`config.mk`:
```
export PLATFORM = asap7
export DESIGN_NAME = bus_arbiter
export DESIGN_NICKNAME = d
export VERILOG_FILES = /design/src/rtl/bus_pkg.sv /design/src/rtl/rr_select.sv /design/src/rtl/bus_arbiter.sv
export SDC_FILE = /design/constraint.sdc
export NUM_CORES = 1
export LEC_CHECK = 0
export ABC_AREA = 1
export BUFFER_PORTS_ARGS = -buffer_cell BUFx2_ASAP7_75t_R
export CORE_UTILIZATION = 35
export CORNER = BC
export DETAILED_ROUTE_END_ITERATION = 10
export PLACE_DENSITY_LB_ADDON = 0.15
export SLEW_MARGIN = 20
export SYNTH_ARGS = -nofsm -noshare
export SYNTH_HDL_FRONTEND = slang
export SYNTH_SLANG_ARGS = --single-unit
```
`constraint.sdc`:
```
# times in ps, capacitances in fF
create_clock -name clk -period 365 [get_ports clk]
set_input_delay 54.75 -clock clk [delete_from_list [all_inputs] [get_ports clk]]
set_output_delay 54.75 -clock clk [all_outputs]
set_load 0.5 [all_outputs]
```
`src/rtl/bus_pkg.sv`:
```
// Shared types and constants for the bus arbiter: FSM encoding, arbitration modes
// and the lock counter width.
package bus_pkg;

   typedef enum logic [1:0] {
      ST_IDLE   = 2'd0,
      ST_HOLD   = 2'd1,
      ST_LOCKED = 2'd2
   } state_t;

   localparam int MODE_FIXED = 0;
   localparam int MODE_RR    = 1;

   // Wide enough for any LOCK_MAX up to 255.
   localparam int CNT_W = 8;

endpackage

```
`src/rtl/rr_select.sv`:
```
// Rotating priority picker: first set bit of (req & mask), scanning upward from ptr
// with wrap-around. Returns the winner as one-hot and as an index.
module rr_select #(
   parameter int N = 4
) (
   input  logic [N-1:0]         req,
   input  logic [N-1:0]         mask,
   input  logic [$clog2(N)-1:0] ptr,
   output logic [N-1:0]         onehot,
   output logic [$clog2(N)-1:0] idx,
   output logic                 found
);

   localparam int IW = $clog2(N);

   logic [N-1:0]  eff;
   logic [IW-1:0] pos;
   int            j;

   always_comb begin
      eff    = req & mask;
      onehot = '0;
      idx    = '0;
      found  = 1'b0;
      j      = 0;
      pos    = '0;
      for (int k = 0; k < N; k++) begin
         j = int'(ptr) + k;
         if (j >= N) j = j - N;
         pos = IW'(j);
         if (!found && eff[pos]) begin
            found       = 1'b1;
            onehot[pos] = 1'b1;
            idx         = pos;
         end
      end
   end

endmodule

```
`src/rtl/bus_arbiter.sv`:
```
// Multi-source bus arbiter with a registered output word, fixed or round-robin
// priority, and bounded bus locking by the current owner.
module bus_arbiter
   import bus_pkg::*;
#(
   parameter int WIDTH    = 16,
   parameter int NUM_SRC  = 4,
   parameter int MODE     = 0,
   parameter int LOCK_MAX = 8
) (
   input  logic                     clk,
   input  logic                     rst,
   input  logic [NUM_SRC-1:0]       req,
   input  logic [NUM_SRC-1:0]       lock,
   input  logic [NUM_SRC*WIDTH-1:0] data_in,
   input  logic                     ack,
   output logic [WIDTH-1:0]         out,
   output logic                     out_valid,
   output logic [NUM_SRC-1:0]       grant,
   output logic                     locked,
   output state_t                   state_dbg
);

   localparam int IW = $clog2(NUM_SRC);
   localparam logic [CNT_W-1:0] LOCK_MAX_C = CNT_W'(LOCK_MAX);

   // Handshake: out/grant are presented while out_valid=1 and stay frozen until the
   // consumer raises ack; a new word is loaded on any edge where (!out_valid || ack)
   // and some request is eligible, so ack plus a request reloads with no bubble.

   state_t              state, state_n;
   logic [WIDTH-1:0]    out_n;
   logic                out_valid_n;
   logic [NUM_SRC-1:0]  grant_n;
   logic [IW-1:0]       rr_ptr, rr_ptr_n;
   logic [IW-1:0]       owner, owner_n;
   logic [CNT_W-1:0]    lock_cnt, lock_cnt_n;

   logic [WIDTH-1:0]    src_data [NUM_SRC];
   logic [NUM_SRC-1:0]  owner_oh, mask, win_oh;
   logic [IW-1:0]       sel_ptr, win_idx;
   logic                win_found, cont, limit_hit;

   for (genvar i = 0; i < NUM_SRC; i++) begin : g_src
      assign src_data[i] = data_in[i*WIDTH +: WIDTH];
   end

   // A locked owner that still holds req and lock is the only eligible source.
   assign cont      = (state == ST_LOCKED) && req[owner] && lock[owner];
   assign limit_hit = (state == ST_HOLD) && (lock_cnt == LOCK_MAX_C);
   assign mask      = cont ? owner_oh : '1;
   assign sel_ptr   = (MODE == MODE_RR) ? rr_ptr : '0;

   always_comb begin
      owner_oh        = '0;
      owner_oh[owner] = 1'b1;
   end

   rr_select #(.N(NUM_SRC)) u_sel (
      .req    (req),
      .mask   (mask),
      .ptr    (sel_ptr),
      .onehot (win_oh),
      .idx    (win_idx),
      .found  (win_found)
   );

   always_comb begin
      state_n     = state;
      out_n       = out;
      out_valid_n = out_valid;
      grant_n     = grant;
      rr_ptr_n    = rr_ptr;
      owner_n     = owner;
      lock_cnt_n  = lock_cnt;
      if (!out_valid || ack) begin
         if (win_found) begin
            out_n       = src_data[win_idx];
            out_valid_n = 1'b1;
            grant_n     = win_oh;
            owner_n     = win_idx;
            if (cont)
               lock_cnt_n = (lock_cnt == LOCK_MAX_C) ? lock_cnt : lock_cnt + CNT_W'(1);
            else if (lock[win_idx] && !limit_hit)
               lock_cnt_n = CNT_W'(1);
            else
               lock_cnt_n = '0;
            if (!cont && (MODE == MODE_RR))
               rr_ptr_n = (win_idx == IW'(NUM_SRC - 1)) ? '0 : win_idx + IW'(1);
            // The load that follows a saturated lock is an ordinary arbitration.
            state_n = (lock[win_idx] && !limit_hit && (lock_cnt_n < LOCK_MAX_C))
                      ? ST_LOCKED : ST_HOLD;
         end else if (out_valid) begin
            out_valid_n = 1'b0;
            grant_n     = '0;
            lock_cnt_n  = '0;
            state_n     = ST_IDLE;
         end
      end
   end

   always_ff @(posedge clk or posedge rst) begin
      if (rst) begin
         state     <= ST_IDLE;
         out       <= '0;
         out_valid <= 1'b0;
         grant     <= '0;
         rr_ptr    <= '0;
         owner     <= '0;
         lock_cnt  <= '0;
      end else begin
         state     <= state_n;
         out       <= out_n;
         out_valid <= out_valid_n;
         grant     <= grant_n;
         rr_ptr    <= rr_ptr_n;
         owner     <= owner_n;
         lock_cnt  <= lock_cnt_n;
      end
   end

   assign locked    = (state == ST_LOCKED);
   assign state_dbg = state;

endmodule

```
==> run summary, run 1 <==
largest net degree at the start of global routing: 41
total negative slack: 0 ps
total grt overflow: 0
M2 wire length: 315 um
CP Max Fanout: 40
WP data required: 398 ps
Final GP Congestion: 0.545
hold path depth: 3
Starting Density: 0.355
Initial DRC Count: 51
fin cells: 510
fin crit period: 340 ps
Post-Route WL: 846 um
layout net count: 508
Clock Path Buffers: 2
status: complete, no violations
Hold Path Class: input pin to register
final cycle utilization of the critical path: 0.931
Reg2Reg Capture Point: out[1]
first-pass GRT wire length: 1.35 mm
unrepaired setup endpoints after global routing: false
Diodes inserted: 0
FP Rows: 38
synthesized area: 37.5 um^2
Clk Latency, worst-skew pair: 38 ps
Int Pwr: 0.260 mW
launch point of the worst reg-to-reg path: owner[0]
Final Cell Area: 48.1 um^2
drc violations: 0
placed inst area: 47.2 um^2
synthesized instance count: 306
H-tree Lvls: 2
Sw Share: 0.363
Comb pwr share: 0.395
clk_skew: 3.19 ps
Die W: 12.4 um
Final Hold Viols: 0
vias in the first global route: 3097
Die Y: 12.4 um
xor and xnor fraction of the mapped netlist area: 0
most common cell after layout, fill and taps aside: BUFx2
Post-CTS Repair Setup Buffers: 0
crit path DAT: 373 ps
dpl cells: 502
simple-gate area share of the yosys netlist: 0.237
synthesized area per cell: 0.123 um^2
Sequential Power Share: 0.345
Net Sw Power: 0.148 mW
cell taking the most area after synthesis: DFFASRHQNx1
Sink Count: 33
Num CTS Buffers: 5
crit start category: register
ratio of cells with drive above 1 in the final layout: 0.412
Port Buf Inserts: 98
Worst-path clk slew: 23 ps
Clock power frac: 0.260
M4 wire len: 87 um
hold_buf cts: 0
synth top area cells: DFFASRHQNx1 (33%), NAND2x1 (7.5%), INVx1 (6.3%)
Setup CP Type: register to register
antenna viol nets, final: 0
Maximum Capacitance Violations: 0
CTS resizes: 0
hold_ws: 29.0 ps
Via density: 5.91
average wire per standard cell: 1.66 um
pins over their slew limit: 0
die area: 153 um^2
most frequent cells in the layout: BUFx2 (104), INVx1 (54), DFFASRHQNx1 (33), TIEHIx1 (33), NAND2x1 (32)
Worst R2R Path Depth: 13
Finish-stage setup viols: 0
sequential share of the synthesized area: 0.333
compound-gate portion of the synthesized area: 0.313
PwrDens: 8490 nW/um^2
Worst Hold End: out[15]
synthesized flop and latch total: 33
relative slew slack: 0.334
GRT Util Overall: 0.0688
Core ar.: 106 um^2
vias: 3012
CTS tree: done
Slew @ Worst Pin: 213 ps
HPWL after DPL: 677 um
iteration count of the initial detailed-routing pass: 4
io pins: 99
share of the synthesized area in the top cell type: 0.333
top layer in use: M5
worst reg2reg setup slack: 25 ps
M3 wire len: 394 um
largest family of logic cells by synthesized area: compound AO/OA/AOI/OAI gates
Setup crit end kind: register
Adder-Cell Fraction of Synth Area: 0
Max VDD drop: 2.05 mV
Max Clock Freq: 2.94 GHz
Min-Delay Startpoint: data_in[31]
Yosys cell types: 31
area grow syn2layout: 28.2%
Synth warnings: 1
clock root buffer: BUFx2
P_leak: 24.8 nW
-- routing by layer --
layer | vias up | global-route usage
M2 | 1582 | 0.141
M7 | - | 0
M1 | 1213 | -
M3 | 162 | 0.137
M5 | 0 | 0.0244
M6 | 0 | 0
M4 | 55 | 0.0362
-- registers in the layout, indices dropped and copies added (netlist names) --
| name | cells |
|---|---|
| grant | 4 |
| lock_cnt | 8 |
| owner | 2 |
| out_valid | 1 |
| out | 16 |
| state_dbg | 2 |
-- metrics by stage --
step / total power, mW / setup slack, ps / utilization
after detailed placement: 0.307 / 37.9 / 0.446
final: 0.409 / 25.3 / 0.455
after global placement: 0.307 / 43.1 / 0.446
after CTS: 0.412 / 35.1 / 0.455
after floorplan: 0.263 / 80.9 / -
after global routing: 0.425 / 19.4 / 0.455
-- cell usage after synthesis --
master / instances
OR4x1: 1
AO21x1: 18
OR2x2: 11
OAI21x1: 18
AND3x1: 9
BUFx3: 3
AO22x1: 1
AO21x2: 5
OA211x2: 6
OAI22x1: 5
AND2x2: 13
BUFx2: 5
NAND2x1: 32
AND4x1: 3
INVx2: 3
TIEHIx1: 1
OA22x2: 5
INVx5: 1
AOI221x1: 5
BUFx4f: 1
NOR2x2: 5
BUFx6f: 5
NAND2x2: 1
INVx3: 3
OR3x1: 1
AOI21x1: 15
DFFASRHQNx1: 33
NOR2x1: 21
OA21x2: 16
INVx1: 54
AOI22x1: 6
-- logic make-up after synthesis --
| logic type | count (synthesis) |
|---|---|
| compound gates | 100 |
| buf+inv | 75 |
| flops | 33 |
| other cells | 1 |
| simple gates | 97 |
-- worst max path at each step --
stage	cells past startpoint	slack [ps]	from	endpoint
after detailed placement	14	38	owner[0]	out[15]
after global placement	13	43	owner[0]	out[15]
after CTS	14	35	owner[0]	out[15]
final	13	25	owner[0]	out[1]
after global routing	14	19	owner[0]	out[1]
after floorplan	15	81	owner[0]	grant[3]
-- power groups by stage --
stage	sequential, mW	clock, mW	combinational (mW)
3_5_place_dp	0.144	0	0.163
4_1_cts	0.141	0.108	0.163
6_report	0.141	0.106	0.162
3_3_place_gp	0.144	0	0.162
5_1_grt	0.142	0.112	0.171
2_1_floorplan	0.140	0	0.123
-- critical path, cell delays in order, from the launching register on --
cell and delay [ps]:
DFFASRHQNx1 76, NAND2x1 26, AOI21x1 12, OAI21x1 15, NOR2x1 20, AOI21x1 21
NOR2x2 18, NAND2x2 16, OAI21x1 23, BUFx6f 28, AND2x2 26, AO21x1 17
AOI22x1 13, OAI21x1 11
-- area by class of cell --
class,instances,area [um^2]
fillers,600,57.7
flip-flops and latches,33,12.5
tie cells,33,1.44
inverters,61,2.86
clock buffers,8,0.904
well taps,76,2.22
repair buffers,102,7.55
multi-input cells,197,20.6
Power figures use the tool's default switching activity.
==> inputs of run 2 (changes only) <==
MAX_ROUTING_LAYER = M5   (was not set)
==> run 2 against run 1 <==
  * Final cell count unchanged
  * Count of clock-buffer cells in the layout unchanged
  * Clock power about the same
  * Sequential power about the same
  * First-iteration DRC count decreased by 31%
  * Combinational power about the same
  * Hold slack got worse by 1.1 ps
  * Non-clock buffer count unchanged
  * Via count decreased by 2.3%
  * Clock skew about the same
  * Design area unchanged
  * Largest cell class unchanged
  * Highest routed layer unchanged
==> run summary, run 2 (synthesis results as in run 1) <==
total negative slack: 0 ps (unchanged)
Setup CP Type: register to register
Worst-path clk slew: 23 ps (about the same)
crit path DAT: 366 ps (-7 ps)
CTS tree: done
Clk Latency, worst-skew pair: 38 ps (about the same)
most common cell after layout, fill and taps aside: BUFx2
Final Hold Viols: 0 (unchanged)
relative slew slack: 0.350 (+0.0155)
dpl ws: 38.5 ps (+0.554 ps)
fin cells: 510 (unchanged)
max reg flops: 16 (unchanged)
Port Buf Inserts: 98 (unchanged)
Sink Count: 33 (unchanged)
average wire per standard cell: 1.64 um (-0.95%)
final core occ: 0.455 (unchanged)
Final GP Congestion: 0.606 (+11%)
io pins: 99 (unchanged)
Max Clock Freq: 3.01 GHz (+2.3%)
status: complete, no violations
Hold Path Class: input pin to register
Clock Path Buffers: 2 (unchanged)
Post-CTS Repair Setup Buffers: 0 (unchanged)
hold_buf cts: 0 (unchanged)
unrepaired setup endpoints after global routing: false
fin crit period: 332 ps (-7.61 ps)
Initial DRC Count: 35 (-31%)
WP data required: 399 ps (about the same)
Num CTS Buffers: 5 (unchanged)
die area: 153 um^2 (unchanged)
HPWL after DPL: 679 um (+0.28%)
setup slack after layout: 32.9 ps (+7.61 ps)
clk_skew: 3.18 ps (-0.00839 ps)
Sw Share: 0.364 (+0.000836)
antenna viol nets, final: 0 (unchanged)
Sequential Power Share: 0.345 (about the same)
Diodes inserted: 0 (unchanged)
CP Max Fanout: 40 (unchanged)
Tot Pwr: 0.409 mW (+0.14%)
most frequent cells in the layout: BUFx2 (104), INVx1 (54), DFFASRHQNx1 (33), TIEHIx1 (33), NAND2x1 (32)
total grt overflow: 0 (unchanged)
Int Pwr: 0.260 mW (about the same)
M4 wire len: 68 um (-22%)
Slew @ Worst Pin: 208 ps (-4.97 ps)
largest net degree at the start of global routing: 41 (unchanged)
dpl cells: 502 (unchanged)
P_leak: 24.8 nW (unchanged)
iteration count of the initial detailed-routing pass: 3 (-1)
Post-Route WL: 838 um (-0.95%)
FP Rows: 38 (unchanged)
Max VDD drop: 2.84 mV (+39%)
ratio of cells with drive above 1 in the final layout: 0.412 (unchanged)
top layer in use: M5
clock root buffer: BUFx2
Clock power frac: 0.262 (+0.002)
Finish-stage setup viols: 0 (unchanged)
PwrDens: 8510 nW/um^2 (+0.14%)
H-tree Lvls: 2 (unchanged)
Largest Register: out
fillers: 629 (+4.8%)
crit start category: register
M2 wire length: 328 um (+4.1%)
Net Sw Power: 0.149 mW (+0.37%)
Starting Density: 0.355 (unchanged)
Die Y: 12.4 um (unchanged)
vias in the first global route: 3077 (-0.65%)
layout net count: 508 (unchanged)
Comb pwr share: 0.394 (about the same)
first-pass GRT wire length: 1.34 mm (-0.59%)
drc violations: 0 (unchanged)
final cycle utilization of the critical path: 0.910 (-0.0209)
vias: 2942 (-2.3%)
Setup crit end kind: register
Core ar.: 106 um^2 (unchanged)
GRT Util Overall: 0.0896 (+0.0207)
Largest regs: out: 16 flops, lock_cnt: 8 flops, grant: 4 flops
area grow syn2layout: 28.2% (unchanged)
Via density: 5.77 (-2.3%)
Die W: 12.4 um (unchanged)
pins over their slew limit: 0 (unchanged)
Maximum Capacitance Violations: 0 (unchanged)
CTS resizes: 0 (unchanged)
M3 wire len: 384 um (-2.5%)
## run 2: worst max-delay path: stages, from the launching register on
cell	delay (ps)
DFFASRHQNx1	76
INVx5	15
NAND2x1	12
AOI21x1	9
OAI21x1	15
NOR2x1	20
AOI21x1	21
NOR2x2	18
NAND2x2	16
OAI21x1	22
BUFx6f	27
AND2x2	25
AO21x1	17
AOI22x1	13
OAI21x1	10
## run 2: cell type report
class / instances / area (um^2) / area share
Tie cell: 33 / 1.44 / 0.0300
Multi-Input combinational cell: 197 / 20.6 / 0.429
Inverter: 61 / 2.86 / 0.0594
Sequential cell: 33 / 12.5 / 0.260
Clock buffer: 8 / 0.904 / 0.0188
Tap cell: 76 / 2.22 / 0.0460
Timing Repair Buffer: 102 / 7.55 / 0.157
## run 2: per-stage QoR
stage | instance area (um^2) | hold WS [ps]
floorplan | 38.9 | 43.5
global placement | 47.2 | 45.6
detailed placement | 47.2 | 45.4
CTS | 48.1 | 27.4
global route | 48.1 | 25.6
finish | 48.1 | 27.9
## run 2: worst paths after layout
check                            start       end  slack [ps]  depth (start not counted)
max                           owner[0]   out[15]          33                         14
max in group asynchronous          rst    out[8]         267                          2
min                        data_in[25]    out[9]          28                          3
min reg2reg                    out[10]   out[10]          46                          1
max reg2reg                   owner[0]   out[15]          33                         14
min in group asynchronous          rst  grant[1]          67                          2
## run 2: metal layers
metal / up-vias / global-route usage
M1: 1213 / -
M2: 1521 / 0.146
M3: 150 / 0.134
M4: 58 / 0.0307
M5: 0 / 0.0265
M6: 0 / -
M7: - / -
## run 2: power groups by stage
stage / Combinational (mW) / Sequential [mW] / Clock, mW
floorplan: 0.123 / 0.140 / 0
global route: 0.171 / 0.143 / 0.112
CTS: 0.163 / 0.141 / 0.108
finish: 0.161 / 0.141 / 0.107
detailed placement: 0.163 / 0.144 / 0
global placement: 0.162 / 0.144 / 0
==> inputs of run 3 (changes only) <==
CAP_MARGIN = 5   (was not set)
REMOVE_ABC_BUFFERS = 1   (was not set)
SYNTH_HIERARCHICAL = 1   (was not set)
SYNTH_MINIMUM_KEEP_SIZE = 0   (was not set)
==> run 3 against run 2 <==
  * Maximum frequency shrank 7.3%
  * Sequential power is 11% higher
  * Flip-flop and latch count is the same
  * First-iteration DRC count grew 89%
  * Core utilization rose by 1.0 points
  * Clock power up 14%
  * Die area rose by 21%
  * Total power increased by 46%
  * Critical path type unchanged
  * Critical endpoint is now lock_cnt[0]
==> run summary, run 3 <==
Comb pwr share: 0.537 (+0.143)
hold path depth: 3 (unchanged)
iteration count of the initial detailed-routing pass: 6 (+3)
Via density: 5.79 (+0.33%)
Main synth FF type: DFFASRHQNx1
Max Clock Freq: 2.79 GHz (-7.3%)
Synth warnings: 33 (+32)
area grow syn2layout: 29.4%
Hold Path Class: input pin to register
unrepaired setup endpoints after global routing: true
H-tree Lvls: 2 (unchanged)
Clock power frac: 0.203 (-0.059)
Initial DRC Count: 66 (+89%)
synth cell count leaders: OA21x2 (53), INVx1 (51), NAND2x1 (47), AO21x1 (45), NOR2x1 (42)
share of the synthesized area in the top cell type: 0.267 (-0.0665)
dpl cells: 616 (+23%)
Num CTS Buffers: 5 (unchanged)
crit path DAT: 386 ps (+20 ps)
Final Hold Viols: 0 (unchanged)
CP Max Fanout: 8 (-80%)
fin cells: 636 (+25%)
cell taking the most area after synthesis: DFFASRHQNx1
total grt overflow: 0 (unchanged)
most frequent cell after synthesis: OA21x2
Port Buf Inserts: 98 (unchanged)
PwrDens: 9890 nW/um^2 (+16%)
io pins: 99 (unchanged)
M2 wire length: 412 um (+26%)
max reg flops: 16 (unchanged)
most common cell after layout, fill and taps aside: BUFx2
Post-Route WL: 1.03 mm (+23%)
hold_ws: 32.0 ps (+4.11 ps)
FP Rows: 42 (+11%)
launch point of the worst reg-to-reg path: owner[0]
Die W: 13.6 um (+9.9%)
most frequent cells in the layout: BUFx2 (98), OA21x2 (53), INVx1 (46)
die area: 184 um^2 (+21%)
largest net degree at the start of global routing: 34 (-17%)
synth top area cells: DFFASRHQNx1 (27%), OA21x2 (12%), NAND2x1 (8.8%)
Sw Share: 0.369 (+0.00553)
worst reg2reg setup slack: 7 ps (-26 ps)
vias in the first global route: 3829 (+24%)
Reg2Reg Capture Point: lock_cnt[0]
synthesized flop and latch total: 33 (unchanged)
Slew @ Worst Pin: 206 ps (-2.46 ps)
vias: 3681 (+25%)
layout net count: 626 (+23%)
status: complete, no violations
Largest regs: out: 16 flops, lock_cnt: 8 flops, grant: 4 flops
Starting Density: 0.359 (+0.00484)
Maximum Capacitance Violations: 0 (unchanged)
P_leak: 33.0 nW (+33%)
Sink Count: 33 (unchanged)
Tot Pwr: 0.600 mW (+46%)
drc violations: 0 (unchanged)
Clock Path Buffers: 2 (unchanged)
pins over their slew limit: 0 (unchanged)
Worst Hold End: out_valid
WP data required: 393 ps (-6 ps)
synthesized area per cell: 0.118 um^2 (-3.5%)
Finish-stage setup viols: 0 (unchanged)
Die Y: 13.6 um (+9.9%)
crit start category: register
relative slew slack: 0.357 (+0.00768)
HPWL after DPL: 858 um (+26%)
Diodes inserted: 0 (unchanged)
M4 wire len: 86 um (+26%)
GRT Util Overall: 0.0945 (+0.00493)
total negative slack: 0 ps (unchanged)
Clk Latency, worst-skew pair: 41 ps (+3 ps)
Net Sw Power: 0.222 mW (+49%)
clock root buffer: BUFx4
M3 wire len: 490 um (+28%)
Max VDD drop: 2.19 mV (-23%)
Worst R2R Path Depth: 24 (+10)
Yosys cell types: 35 (+13%)
Final GP Congestion: 0.593 (-2.1%)
first-pass GRT wire length: 1.72 mm (+28%)
fin crit period: 358 ps (+26.1 ps)
Worst-path clk slew: 16 ps (-7 ps)
Min-Delay Startpoint: ack
FFs w/ async S/R, synth: 1.00 (unchanged)
Sequential Power Share: 0.260 (-0.085)
Setup crit end kind: register
sequential share of the synthesized area: 0.267 (-0.0665)
final cycle utilization of the critical path: 0.981 (+0.0715)
synthesized area: 46.9 um^2 (+25%)
average wire per standard cell: 1.62 um (-1.6%)
synthesized instance count: 396 (+29%)
ratio of cells with drive above 1 in the final layout: 0.437 (+0.0242)
Core ar.: 130 um^2 (+23%)
antenna viol nets, final: 0 (unchanged)
Int Pwr: 0.378 mW (+45%)
Largest Register: out
Setup CP Type: register to register
CTS tree: done
clk_skew: 2.56 ps (-0.617 ps)
run 3: cells by family after synthesis:
family,count (synthesis),share of synthesized area
AOI/OAI and AO/OA,151,0.334
and+or+nand+nor,129,0.274
buffers and inverters,76,0.105
DFF,33,0.267
xor gates and xnor gates,5,0.0177
other,2,0.00187
run 3: worst max-delay path by stage:
stage | to | cells after the start | slack (ps) | from
final | lock_cnt[0] | 24 | 7 | owner[0]
after global routing | lock_cnt[0] | 24 | -8 | owner[0]
after CTS | state_dbg[0] | 24 | -0.02 | owner[0]
after detailed placement | state_dbg[0] | 23 | -2 | req[2]
after global placement | state_dbg[0] | 23 | -4 | req[2]
after floorplan | lock_cnt[0] | 22 | -137 | owner[0]
run 3: through the flow:
stage / setup WS, ps / util / cell area, um^2
after floorplan: -137 / - / 46.0
after global placement: -3.75 / 0.446 / 58.1
after detailed placement: -2.22 / 0.446 / 58.1
after CTS: -0.0213 / 0.456 / 59.5
after global routing: -7.59 / 0.465 / 60.7
final: 6.78 / 0.465 / 60.7
run 3: critical path: stages, from the launching register on:
cell	delay, ps
DFFASRHQNx1	43
BUFx6f	20
INVx8	9
NAND2x2	6
AOI21x1	11
NOR2x2	13
NOR2x2	10
INVx2	8
AO21x1	20
AOI21x1	17
NOR2x1	11
NOR2x1	12
OAI21x1	17
INVx2	11
NAND2x1	9
NAND3x1	23
BUFx6f	18
OAI21x1	8
OAI22x1	12
NAND2x1	11
INVx1	9
OAI21x1	8
NOR2x1	9
NOR2x1	12
NOR2x2	9
run 3: power by group through the flow:
stage | sequential (mW) | clock (mW) | combinational, mW
detailed placement | 0.159 | 0 | 0.308
floorplan | 0.161 | 0 | 0.222
global placement | 0.159 | 0 | 0.307
global route | 0.157 | 0.129 | 0.340
finish | 0.156 | 0.122 | 0.322
CTS | 0.156 | 0.125 | 0.313
run 3: per-layer routing:
| layer | part of all wire | up-vias | GRT usage |
|---|---|---|---|
| M3 | 0.48 | 170 | 0.147 |
| M7 | 0 | - | - |
| M2 | 0.40 | 1898 | 0.156 |
| M1 | - | 1564 | - |
| M6 | 0 | 0 | - |
| M4 | 0.084 | 49 | 0.0312 |
| M5 | 0.038 | 0 | 0.0200 |
run 3: layout make-up:
type	instances	area [um^2]
fill	735	69.8
multi-input combinational	285	29.6
sequential	33	12.5
timing repair buffer	136	10.8
inverter	55	2.68
tap	84	2.45
tie	35	1.53
clock buffer	8	1.09
run 3: timing repair:
item	4_1_cts	5_1_grt
resized for setup	1	11
hold buffers	0	0
pin swaps	1	15
setup buffers	2	11
endpoints found under the hold margin	0	0
endpoints found under the setup margin	8	19
